`src/rtl/uart_tx_ctrl.sv`:
```
// UART transmit sequencer: accepts bytes over valid/ready, buffers one byte,
// computes parity and drives the PISO load/shift strobes for one frame per byte.
module uart_tx_ctrl #(
  parameter int DATA_WIDTH = 8,
  parameter int PARITY_ODD = 0,
  parameter int STOP_GAP   = 0
) (
  input  logic                  baud_rate_tx,
  input  logic                  rst,
  input  logic                  tx_en,
  input  logic                  in_valid,
  input  logic [DATA_WIDTH-1:0] in_data,
  output logic                  in_ready,
  output logic                  load,
  output logic                  shift,
  output logic [DATA_WIDTH-1:0] p_data_out,
  output logic                  parity_bit,
  output logic                  busy,
  output logic                  frame_done
);

  localparam int FRAME_BITS = DATA_WIDTH + 3;
  localparam int CNT_W      = $clog2(FRAME_BITS);
  localparam int GAP_W      = 4;
  localparam logic [CNT_W-1:0] CNT_LAST = CNT_W'(FRAME_BITS - 1);
  localparam logic [GAP_W-1:0] GAP_LAST = (STOP_GAP > 0) ? GAP_W'(STOP_GAP - 1) : {GAP_W{1'b0}};
  localparam logic ODD_BIT = (PARITY_ODD != 0) ? 1'b1 : 1'b0;

  typedef enum logic [1:0] {
    IDLE  = 2'd0,
    LOAD  = 2'd1,
    SHIFT = 2'd2,
    GAP   = 2'd3
  } state_t;

  function automatic logic frame_parity(input logic [DATA_WIDTH-1:0] b);
    return (^b) ^ ODD_BIT;
  endfunction

  state_t                state_q, state_d;
  logic [CNT_W-1:0]      cnt_q, cnt_d;
  logic [GAP_W-1:0]      gap_q, gap_d;
  logic [DATA_WIDTH-1:0] hold_q, hold_d;
  logic                  hold_full_q, hold_full_d;
  logic [DATA_WIDTH-1:0] data_q, data_d;
  logic                  parity_q, parity_d;
  logic                  load_q, load_d;
  logic                  shift_q, shift_d;
  logic                  busy_q, busy_d;
  logic                  frame_done_q, frame_done_d;
  logic                  accept_s;
  logic                  go_s;
  logic                  start_s;

  // in_ready follows the registered hold flag, so the entry freed at the frame end is never overwritten
  assign in_ready = !hold_full_q && !rst;
  assign accept_s = in_valid && in_ready;
  assign go_s     = tx_en && (hold_full_q || accept_s);

  // Next-state logic: frame sequencing and bit/gap counters
  always_comb begin
    state_d = state_q;
    cnt_d   = cnt_q;
    gap_d   = gap_q;
    start_s = 1'b0;
    case (state_q)
      IDLE: begin
        if (go_s) begin
          state_d = LOAD;
          start_s = 1'b1;
        end else begin
          state_d = IDLE;
        end
      end
      LOAD: begin
        state_d = SHIFT;
        cnt_d   = {CNT_W{1'b0}};
      end
      SHIFT: begin
        cnt_d = cnt_q + CNT_W'(1);
        if (cnt_q == CNT_LAST) begin
          if (STOP_GAP > 0) begin
            state_d = GAP;
            gap_d   = {GAP_W{1'b0}};
          end else if (go_s) begin
            state_d = LOAD;
            start_s = 1'b1;
          end else begin
            state_d = IDLE;
          end
        end else begin
          state_d = SHIFT;
        end
      end
      GAP: begin
        gap_d = gap_q + GAP_W'(1);
        if (gap_q == GAP_LAST) begin
          if (go_s) begin
            state_d = LOAD;
            start_s = 1'b1;
          end else begin
            state_d = IDLE;
          end
        end else begin
          state_d = GAP;
        end
      end
      default: begin
        state_d = IDLE;
      end
    endcase
  end

  // Datapath: hold register fill/drain and active register capture on entry to LOAD
  always_comb begin
    hold_d      = hold_q;
    hold_full_d = hold_full_q;
    data_d      = data_q;
    parity_d    = parity_q;
    if (start_s) begin
      if (hold_full_q) begin
        data_d      = hold_q;
        hold_full_d = 1'b0;
      end else begin
        data_d = in_data;
      end
      parity_d = frame_parity(data_d);
    end else begin
      data_d = data_q;
    end
    // A byte that starts a frame directly bypasses the hold register
    if (accept_s && !(start_s && !hold_full_q)) begin
      hold_d      = in_data;
      hold_full_d = 1'b1;
    end else begin
      hold_d = hold_q;
    end
  end

  // Output decode from the next state so strobes come straight from flops
  always_comb begin
    load_d       = (state_d == LOAD);
    shift_d      = (state_d == SHIFT);
    busy_d       = (state_d != IDLE);
    frame_done_d = (state_d == SHIFT) && (cnt_d == CNT_LAST);
  end

  // State, datapath and output registers with synchronous reset
  always_ff @(posedge baud_rate_tx) begin
    if (rst) begin
      state_q      <= IDLE;
      cnt_q        <= {CNT_W{1'b0}};
      gap_q        <= {GAP_W{1'b0}};
      hold_q       <= {DATA_WIDTH{1'b0}};
      hold_full_q  <= 1'b0;
      data_q       <= {DATA_WIDTH{1'b0}};
      parity_q     <= 1'b0;
      load_q       <= 1'b0;
      shift_q      <= 1'b0;
      busy_q       <= 1'b0;
      frame_done_q <= 1'b0;
    end else begin
      state_q      <= state_d;
      cnt_q        <= cnt_d;
      gap_q        <= gap_d;
      hold_q       <= hold_d;
      hold_full_q  <= hold_full_d;
      data_q       <= data_d;
      parity_q     <= parity_d;
      load_q       <= load_d;
      shift_q      <= shift_d;
      busy_q       <= busy_d;
      frame_done_q <= frame_done_d;
    end
  end

  assign load       = load_q;
  assign shift      = shift_q;
  assign p_data_out = data_q;
  assign parity_bit = parity_q;
  assign busy       = busy_q;
  assign frame_done = frame_done_q;

endmodule

```
`config.mk`:
```
export PLATFORM = ihp-sg13g2
export DESIGN_NAME = uart_tx_ctrl
export DESIGN_NICKNAME = d
export VERILOG_FILES = /design/src/rtl/uart_tx_ctrl.sv
export SDC_FILE = /design/constraint.sdc
export NUM_CORES = 1
export LEC_CHECK = 0
export ABC_AREA = 1
export BUFFER_PORTS_ARGS = -buffer_cell sg13g2_buf_4
export CELL_PAD_IN_SITES_DETAIL_PLACEMENT = 1
export CELL_PAD_IN_SITES_GLOBAL_PLACEMENT = 1
export CORE_ASPECT_RATIO = 0.6
export CORE_UTILIZATION = 40
export DETAILED_ROUTE_END_ITERATION = 7
export GPL_TIMING_DRIVEN = 0
export PLACE_DENSITY = 0.84
export REMOVE_ABC_BUFFERS = 1
export SLEW_MARGIN = 30
export SYNTH_ARGS = -nofsm -noshare
export SYNTH_HDL_FRONTEND = slang
export SYNTH_SLANG_ARGS = --single-unit
```
`constraint.sdc`:
```
create_clock -name baud_rate_tx -period 1.1 [get_ports baud_rate_tx]
set_clock_uncertainty 0.1 [all_clocks]
set_input_delay 0.055 -clock baud_rate_tx [delete_from_list [all_inputs] [get_ports baud_rate_tx]]
set_output_delay 0.055 -clock baud_rate_tx [all_outputs]
set_load 0.1 [all_outputs]
```
==> flow_results.org, run 1 <==
** Setup path
- R2R Path Start :: hold_full_q
- Walking the worst path, the cells encountered are buf_8, nor2_2, nand2_2, nand2_2, nand2_2, nor2_2, nand2_2, buf_1, buf_8, nand2_2, buf_8, o21ai_1.
- The worst setup path is launched from a flop.
- CP dominant cell by count :: sg13g2_nand2_2
- For the worst setup path, the data required time is 1.11 ns.
- At the worst endpoint, the arrival time is 1.33 ns.
- Flop-to-flop setup slack :: -0.23 ns
- The largest single stage delay on the critical path is 0.21 ns.
- Crit-path slowest cell :: sg13g2_dfrbpq_2
- The worst register-to-register path has a depth of 12.
- Type of destination of the critical path :: flop
- The worst register-to-register path ends at p_data_out[2].
- Crit Path Category :: reg -> reg
- Along the worst path, the maximum fanout reaches 8.

** Timing
- The number of max-fanout violations in the final report came to 0.
- Final Hold Violating Endpoints :: 0
- Across all setup checks in the final design, the least slack found is -0.225 ns.
- Worst Hold Slack :: 0.0482 ns
- Worst slew margin relative to its limit :: 92.8%
- # setup viols final :: 24
- Of the available clock period, the critical path in the final layout requires 120%.
- Count of pins over their slew limit :: 0
- Slew at the pin with the worst max-slew slack :: 0.180 ns
- Shortest period the worst path allows :: 1.33 ns
- Derived from the worst setup path, the maximum achievable clock frequency is 0.755 GHz.
- Setup repair after global routing could not meet its margin everywhere.

** Detailed routing
- Iteration-0 DRC count of the detailed router :: 90
- Total wirelength of the detailed-routed design :: 7790 µm
- The final route contains 1760 vias.
- Routed via count divided by cell count :: 5.24
- First-pass iteration count of the detailed router :: 4
- Antenna-violating nets left :: 0
- Wire length per cell :: 23.2 µm
- DRC violations left :: 0

** Synth
- Main flop type after synthesis :: sg13g2_dfrbpq_1
- Unique masters post-synth :: 20
- Gate count of the mapped netlist :: 226
- For this run, the number of Yosys warnings is 1.
- Top cell type by total area after synthesis :: sg13g2_dfrbpq_1
- Avg Synthesized Cell Area :: 13.8 µm²
- By area the synthesized netlist is led by sg13g2_dfrbpq_1 (50%), sg13g2_nand2_1 (19%), sg13g2_inv_1 (4.7%).
- Cell with the most instances after synthesis :: sg13g2_nand2_1
- The share of synthesized area in the top cell type comes to 50.2%.
- Sequential-to-total area share from yosys stat :: 50.2%
- The commonest cells after synthesis are sg13g2_nand2_1 (81), sg13g2_dfrbpq_1 (32), sg13g2_inv_1 (27).
- Register bit count reported by yosys :: 32
- The cell area that synthesis handed to floorplanning was 3120 µm².

** Final layout
- Final Cell Area :: 4490 µm²
- Area of combinational cells with multiple inputs :: 1430 µm²
- Measured on the finished design, the core utilization comes to 61.4%.
- Number of nets in the final layout :: 350
- The number of antenna diodes in the final layout is 0.
- Share of final-layout standard cells stronger than drive strength 1 :: 26.5%
- Registers take 1570 µm².
- Filler cell count :: 519
- The area growth from synthesis to layout is 43.8%.

** Worst hold path
- In this run the most critical hold path is launched from rst.
- Hold Path Cell Cnt :: 3
- The path with the worst hold slack has its endpoint at hold_q[3].
- Hold Path Class :: in -> reg

** Clock network
- Clock tree from TritonCTS :: done
- The clock passes through at most 2 buffers.
- Cts bufs inserted :: 9
- Worst-path clk slew :: 0.04 ns
- Clk Latency, worst-skew pair :: 0.23 ns
- The clock tree synthesis step divided the H-tree into 3 levels.
- Count of clock tree sinks :: 32
- CTS placed an instance of sg13g2_buf_4 at the clock tree root.

** Power
- Power density over the cells :: 609 nW/µm²
- In this run the static leakage power is 167 nW.
- VDD sags by at most 6220 µV.
- Summing internal, switching and leakage power gives 2.73 mW.

** GRT
- The first global-routing pass estimated 11400 µm of wire.
- Remaining global-route overflow :: 0
- Largest net degree at the start of global routing :: 9
- Vias in the first global route :: 1785
- Global routing used 6.81% of the available tracks.
- Initial antenna violation count :: 0

** Run status
- Result of the run :: finished, violations left
- Violated checks :: negative setup slack

** Floorplan
- Well-Tap Cells :: 0
- Core area :: 7310 µm²
- Once the floorplan was initialized, standard cells occupied 42.7% of the core.
- Vertical die dimension :: 103 µm
- The die covers 15400 µm².
- The die is 149 µm wide.
- In this run the core area contains 17 standard-cell rows.
- 26 I/O pins were placed.

** Place
- Global placer's final weighted congestion :: 0.454
- Placed inst area :: 3740 µm²
- In this run the tool buffered the top-level ports with 25 buffer cells.
- Post-DP HPWL :: 5090 µm

** Job
- Max_cap viols :: 0
## cell usage in the layout (no fill, tap or decap), types with 2 or more instances in the layout
cell	n
sg13g2_nand3_1	13
sg13g2_a21oi_2	2
sg13g2_and2_1	2
sg13g2_nand2_2	20
sg13g2_nor3_1	3
sg13g2_buf_4	35
sg13g2_xnor2_1	6
sg13g2_dlygate4sd3_1	8
sg13g2_dfrbpq_1	29
sg13g2_nor2b_2	2
sg13g2_buf_1	24
sg13g2_buf_2	8
sg13g2_nor2_2	4
sg13g2_nand2b_1	2
sg13g2_buf_8	9
sg13g2_nor2_1	13
sg13g2_dfrbpq_2	3
sg13g2_inv_1	23
sg13g2_o21ai_1	13
sg13g2_inv_2	4
sg13g2_tiehi	32
sg13g2_nand2_1	65
sg13g2_a21oi_1	11
## layout make-up
type,count,area share [%]
repair buffers,75,21.5
tie cells,32,5.17
flip-flops and latches,32,35.0
inverters,27,3.44
multi-input cells,161,31.9
clock buffers,9,2.91
## power by group
part / switching (mW) / internal (mW)
Clock: 0.276 / 0.298
Sequential: 0.0222 / 1.64
Combinational: 0.300 / 0.198
Total: 0.598 / 2.13
## critical path, delay by kind of cell (launching register included)
family / cells / cell delay [ns]
flip-flops: 1 / 0.21
AO/OA/AOI/OAI: 1 / 0.07
buffers and inverters: 4 / 0.36
AND/OR/NAND/NOR: 7 / 0.45
## sequential cells by signal, indices dropped and copies added, names as in the netlist
register     flops
cnt_q            4
load             1
shift            1
hold_full_q      1
p_data_out       8
state_q          2
hold_q           8
frame_done       1
gap_q            4
parity_bit       1
busy             1
## logic make-up after synthesis
kind of cell / Yosys count / synth area share [%]
simple gates: 128 / 32.2
flops: 32 / 50.2
buf+inv: 32 / 6.51
compound gates: 26 / 7.56
other cells: 1 / 0.233
xor+xnor: 7 / 3.26
## metrics by stage
stage / TNS, ns / setup slack [ns] / cells
finish: -4.14 / -0.225 / 336
global route: -6.36 / -0.339 / 336
CTS: -2.64 / -0.172 / 323
detailed placement: -11.40 / -0.670 / 289
global placement: -11.85 / -0.654 / 277
floorplan: -9.05 / -0.494 / 252
## worst max path at each step
stage                     start       endpoint  depth (start not counted)
detailed placement  hold_full_q     parity_bit                         12
global route        hold_full_q     parity_bit                         12
CTS                 hold_full_q     parity_bit                         12
finish              hold_full_q  p_data_out[2]                         12
floorplan           hold_full_q     parity_bit                          9
global placement    hold_full_q     parity_bit                          8
## routing by layer
metal / track usage, % / routed length, µm / up-vias
Metal4: 0 / 176 / 0
Metal5: 0 / 0 / -
Metal1: - / - / 923
Metal2: 16.4 / 4290 / 805
Metal3: 11.4 / 3320 / 32
## timing repair
action                                 CTS  global route
setup buffers                           17            20
pin swaps                                7            11
hold buffers                             8             0
endpoints found under the hold margin    8             0
gates resized for setup                 41            23
setup endpoints to repair               24            25
Power figures use the tool's default switching activity.
==> inputs of run 2 (changes only) <==
--- a/config.mk
+++ b/config.mk
@@ -15,6 +15,7 @@
 export GPL_TIMING_DRIVEN = 0
 export PLACE_DENSITY = 0.84
 export REMOVE_ABC_BUFFERS = 1
+export SKIP_CTS_REPAIR_TIMING = 1
 export SLEW_MARGIN = 30
 export SYNTH_ARGS = -nofsm -noshare
 export SYNTH_HDL_FRONTEND = slang
==> flow_results.org, run 2 (synthesis results as in run 1) <==
** Setup path
- The worst setup path is captured at a flop.
- Worst R2R Path Depth :: 11
- Crit Path Category :: reg -> reg
- Flop-to-flop setup slack :: -0.25 ns
- The worst register-to-register path ends at parity_bit.
- List of cells traversed by the critical path :: buf_8, inv_2, buf_1, nand2_1, nand2_1, xnor2_1, nand2_1, nand2_1, nand2_1, nand3_1, nand2_1
- Highest net fanout along the worst path :: 4
- R2R Path Start :: hold_full_q
- Arrival time at the worst endpoint :: 1.35 ns
- STA classifies the critical path startpoint as a flop.
- Crit path required time :: 1.10 ns
- The slowest stage of the critical path belongs to the cell sg13g2_dfrbpq_2.
- CP dominant cell by count :: sg13g2_nand2_1
- On the worst path, the slowest cell contributes a delay of 0.21 ns.

** Power
- For this design the ratio of total power to cell area is 612 nW/µm².
- Across the VDD grid, the largest voltage drop is 6120 µV.
- Summed over all cells, the static leakage comes to 168 nW.
- The completed layout was analyzed and its total power is 2.71 mW.

** GRT
- Overall global routing resource usage :: 6.04%
- Largest net degree at the start of global routing :: 9
- First-pass GRT wire length :: 10100 µm
- Summed over all layers, the global routing overflow is 0.
- Vias in the first global route :: 1637
- The number of antenna violations at the first check in global routing came to 0.

** Place
- In this run the tool buffered the top-level ports with 25 buffer cells.
- Global placer's final weighted congestion :: 0.454
- Summed over all nets, the half-perimeter wirelength after detailed placement is 5090 µm.
- OpenSTA, run right after detailed placement, puts the worst setup slack at -0.670 ns.
- Placed inst area :: 3740 µm²
- Placed Cells incl. Taps :: 289

** Floorplan
- Overall die width :: 149 µm
- Total number of placement rows :: 17
- The floorplan step defined a die boundary enclosing 15400 µm².
- For this design the top-level I/O count stands at 26.
- The die is 103 µm tall.
- Core area :: 7310 µm²
- Starting Density :: 42.7%
- Well-Tap Cells :: 0

** Detailed routing
- The routed design uses 123 µm of Metal4 wire.
- After detailed routing, the total wire length is 7540 µm.
- In this run the remaining antenna-violating nets after routing total 0.
- DRC violations left :: 0
- The first detailed-routing pass ran for 4 iterations.
- The detailed router put a total of 4110 µm of wire on Metal2.
- Dividing the detail-routed wire length by the instance count gives 22.7 µm.
- Total vias in the final route :: 1719
- For this block, the initial DRC count from the detailed router was 99.
- Routed via count divided by cell count :: 5.16
- Summed over all nets, wire length on Metal3 after detailed routing comes to 3310 µm.

** Clock network
- Count of clock tree sinks :: 32
- Cell chosen for the clock root :: sg13g2_buf_4
- Clock tree from TritonCTS :: done
- Clock latency on the worst-skew pair, taken at its later pin, is 0.22 ns.
- Counting the buffers created by CTS gives 9.
- The clock passes through at most 2 buffers.
- The H-tree generated during clock tree synthesis spans 3 levels.
- Clock-pin slew was measured on the worst setup and hold paths at 0.04 ns.

** Timing
- The number of max-fanout violations in the final report was 0.
- After layout, the worst setup slack is -0.247 ns.
- Setup total negative slack on the finished layout was measured at -4.16 ns.
- Shortest period the worst path allows :: 1.35 ns
- Worst Hold Slack :: 0.0250 ns
- Slew at the pin with the worst max-slew slack :: 0.184 ns
- Worst slew margin relative to its limit :: 92.7%
- Final Hold Violating Endpoints :: 0
- Share of the clock period used by the worst path after layout :: 122%
- Unrepaired setup endpoints after global routing :: true
- The final-report max-slew violation count was 0.
- Setup violations remaining at the end of the flow were counted as 23.
- Based on the critical path, the design can be clocked at up to 0.743 GHz.

** Final layout
- After the flow finishes, the layout carries non-filler instances totaling 333.
- For this run, the post-layout net count is 347.
- Summing all non-filler instances in the final layout gives an area of 4430 µm².
- Share of final-layout standard cells stronger than drive strength 1 :: 24.6%
- The top cell types in the final layout, fill and taps aside, are sg13g2_nand2_1 (67), sg13g2_buf_4 (34), sg13g2_tiehi (32), sg13g2_dfrbpq_1 (29), sg13g2_buf_1 (28).
- Area Overhead vs Synth :: 41.9%
- Share of the core filled with cells :: 60.6%
- Diode insertion count for antenna repair :: 0
- Filler cell count :: 523
- The library cell used most frequently in the layout, excluding fill and tap cells, is sg13g2_nand2_1.

** Run status
- The checks that failed: negative setup slack.
- Result of the run :: finished, violations left

** Worst hold path
- The startpoint identified for the worst hold timing path is in_valid.
- Hold Path Cell Cnt :: 4
- Hold-critical path endpoint :: hold_full_q
- In this run the worst hold path is classified as in -> reg.

** Job
- Max_cap viols :: 0
run 2: how the worst max path moves through the flow:
stage,start,end,slack (ns),cells after the start
final,hold_full_q,parity_bit,-0.25,11
after global routing,hold_full_q,parity_bit,-0.36,11
after CTS,hold_full_q,parity_bit,-0.69,12
after detailed placement,hold_full_q,parity_bit,-0.67,12
after global placement,hold_full_q,parity_bit,-0.65,8
after floorplan,hold_full_q,parity_bit,-0.49,9
run 2: area by class of cell:
cell class	instances	area, µm²	area share (%)
timing repair buffer	72	898	20.3
clock buffer	9	131	2.95
tie	32	232	5.24
sequential	32	1570	35.5
multi-input combinational	161	1440	32.6
inverter	27	152	3.44
run 2: power breakdown:
part	switching [mW]	internal [mW]
clock network	0.275	0.299
registers	0.0217	1.64
logic	0.292	0.184
total	0.589	2.12
run 2: routing by layer:
layer | vias up | part of all wire [%] | track usage, %
Metal2 | 786 | 54 | 13.6
Metal3 | 20 | 44 | 10.8
Metal4 | 0 | 1.6 | 0
Metal1 | 913 | - | -
Metal5 | - | 0 | 0
run 2: worst max-delay path: cells and delay by family (launching register included):
family | cells | cell delay, ns
xor gates and xnor gates | 1 | 0.16
buffers and inverters | 3 | 0.22
DFF | 1 | 0.21
and+or+nand+nor | 7 | 0.53
==> inputs of run 3 (changes only) <==
--- a/config.mk
+++ b/config.mk
@@ -20,3 +20,4 @@
 export SYNTH_ARGS = -nofsm -noshare
 export SYNTH_HDL_FRONTEND = slang
 export SYNTH_SLANG_ARGS = --single-unit
+export TNS_END_PERCENT = 50
==> flow_results.org, run 3 (synthesis results as in run 1) <==
** Floorplan
- The floorplan step defined a die boundary enclosing 15400 µm².
- Total number of placement rows :: 17
- The die is 149 µm wide.
- After floorplanning, the core was sized to cover 7310 µm².
- The die is 103 µm tall.
- Count of pins on the block boundary :: 26
- For this configuration, the core starts out at a cell density of 42.7%.
- Well-Tap Cells :: 0

** Clock network
- The number of clock buffers added by TritonCTS is 9.
- TritonCTS built the clock tree.
- The H-tree was split into 3 levels.
- Cell chosen for the clock root :: sg13g2_buf_4
- Clock-pin slew was measured on the worst setup and hold paths at 0.04 ns.
- Count of clock tree sinks :: 32
- Clk Latency, worst-skew pair :: 0.22 ns
- Buffer levels on the longest clock path :: 2

** Final layout
- Most frequent cells in the layout :: sg13g2_nand2_1 (73), sg13g2_buf_4 (34), sg13g2_tiehi (32), sg13g2_dfrbpq_1 (30), sg13g2_inv_1 (26)
- Share of the core filled with cells :: 58.5%
- In the final layout, the share of cells above drive strength 1 is 20.3%.
- Leaving out fill and tap cells, the most frequent cell in the layout is sg13g2_nand2_1.
- Diode insertion count for antenna repair :: 0
- The finished cells cover 4270 µm².
- Compared with the post-synthesis result, the final layout area differs by 37.0%.
- The net count of the finished layout is 334.
- The filler cells instantiated in the layout total 525.

** Timing
- Pins over their fanout limit :: 0
- At the pin with the least slew margin, the transition time is 0.192 ns.
- Setup slack on the critical path of the routed design comes to -0.260 ns.
- Unrepaired setup endpoints after global routing :: true
- Share of the clock period used by the worst path after layout :: 124%
- # setup viols final :: 22
- Final Hold Violating Endpoints :: 0
- The final-report max-slew violation count came to 0.
- Highest achievable clock rate :: 0.735 GHz
- Worst slew margin relative to its limit :: 92.3%
- The routed design could run at a clock period as short as 1.36 ns.
- Worst Hold Slack :: 0.0103 ns

** Worst hold path
- Hold Path Class :: in -> reg
- The worst hold path was traced through 4 stages.
- Hold Path Origin :: in_valid

** Detailed routing
- After detailed routing, the wire length on Metal2 is 3710 µm.
- Summed over all layers, the routed wires come to 6960 µm.
- DRC violations left :: 0
- After the first detailed-routing iteration, the DRC count stood at 79.
- Metal4 Routed Length :: 72 µm
- Total vias in the final route :: 1642
- First-pass iteration count of the detailed router :: 6
- Routed via count divided by cell count :: 5.13
- Routed length on Metal3 :: 3180 µm
- Antenna-violating nets left :: 0
- After detailed routing, the average wire length per cell comes to 21.7 µm.

** Setup path
- Arrival time at the worst endpoint :: 1.35 ns
- Worst R2R Path Depth :: 13
- The critical path contains buffers and inverters numbering 6 combined.
- Stages on worst setup path :: 13
- Among the stages of the critical path, the cell type that occurs most often is sg13g2_buf_1.
- Walking the worst path, the cells encountered are buf_8, nor2_2, nand2_2, nand2_2, nand2_2, buf_1, buf_1, buf_1, buf_1, buf_1, nand2b_1, nand2_1, nor2b_1.
- Type of destination of the critical path :: flop
- CP Launch Type :: flop
- Crit Path Category :: reg -> reg
- Flop-to-flop setup slack :: -0.26 ns
- The slowest stage of the critical path is the sg13g2_dfrbpq_2 cell.
- The worst register-to-register path begins at hold_full_q.
- The critical path starts at hold_full_q.
- Of all nets on the critical path, the largest fanout is 5.
- In this design, the stage delay of the slowest critical-path cell is 0.21 ns.
- Data on the critical path is required at its endpoint by 1.09 ns.
- The cell family contributing the most delay on the critical path is simple AND/OR/NAND/NOR gates.

** Place
- Routability-driven placement finished with a final weighted congestion of 0.454.
- Summed over all nets, the half-perimeter wirelength after detailed placement is 5090 µm.
- Placed inst area :: 3740 µm²
- During placement, the flow inserted port buffers numbering 25.

** GRT
- Overall global routing resource usage :: 6.04%
- Global routing finished with a remaining overflow of 0.
- Largest net degree at the start of global routing :: 9
- Initial antenna violation count :: 0
- First-pass GRT wire length :: 10100 µm
- The number of global-route vias before repair came to 1637.

** Run status
- Violated checks :: negative setup slack
- Result of the run :: finished, violations left

** Power
- The worst-case IR drop observed on VDD is 5100 µV.
- The analysis attributes to cell leakage a power of 180 nW.
- The completed layout was analyzed and its total power is 2.69 mW.
- In this run the power density over the cells is 630 nW/µm².

** Job
- Max-cap violations in this run came to 0.
## run 3: changes by cell type in the layout (fill, tap and decap cells not counted), moves of 2 or more
| cell | before | now |
|---|---|---|
| sg13g2_inv_2 | 3 | 1 |
| sg13g2_buf_1 | 28 | 17 |
| sg13g2_a21oi_2 | 6 | 3 |
| sg13g2_nand2_1 | 67 | 73 |
| sg13g2_buf_2 | 4 | 2 |
| sg13g2_inv_1 | 24 | 26 |
| sg13g2_a21oi_1 | 7 | 10 |
| sg13g2_nand2_2 | 18 | 12 |
## run 3: through the flow
step	std cells	worst slack, ns	setup TNS (ns)
6_report	320	-0.260	-3.95
5_1_grt	320	-0.376	-6.49
4_1_cts	298	-0.690	-11.77
3_5_place_dp	289	-0.670	-11.40
3_3_place_gp	277	-0.654	-11.85
2_1_floorplan	252	-0.494	-9.05
## run 3: per-layer routing
metal | part of all wire, % | vias to the layer above | GRT usage (%)
Metal1 | - | 884 | -
Metal2 | 53 | 733 | 13.6
Metal3 | 46 | 25 | 10.8
Metal4 | 1.0 | 0 | 0
Metal5 | 0 | - | 0
## run 3: where the power goes
part | switching [mW] | internal [mW]
clock | 0.275 | 0.299
combinational | 0.284 | 0.180
sequential | 0.0206 | 1.64
total | 0.579 | 2.12
## run 3: final cells by class
class | count | area, µm² | share of cell area, %
Clock buffer | 9 | 131 | 3.06
Sequential cell | 32 | 1570 | 36.8
Inverter | 27 | 149 | 3.48
Multi-Input combinational cell | 161 | 1390 | 32.6
Tie cell | 32 | 232 | 5.43
Timing Repair Buffer | 59 | 800 | 18.7
## run 3: path summary, 6_finish.rpt
kind / end
max: state_q[0]
min: hold_full_q
min reg2reg: gap_q[3]
max reg2reg: state_q[0]
## run 3: tightest hold or removal path: cells and delay by family
kind / cells / cell delay [ns]
buffers and inverters: 1 / 0.06
and+or+nand+nor: 3 / 0.19
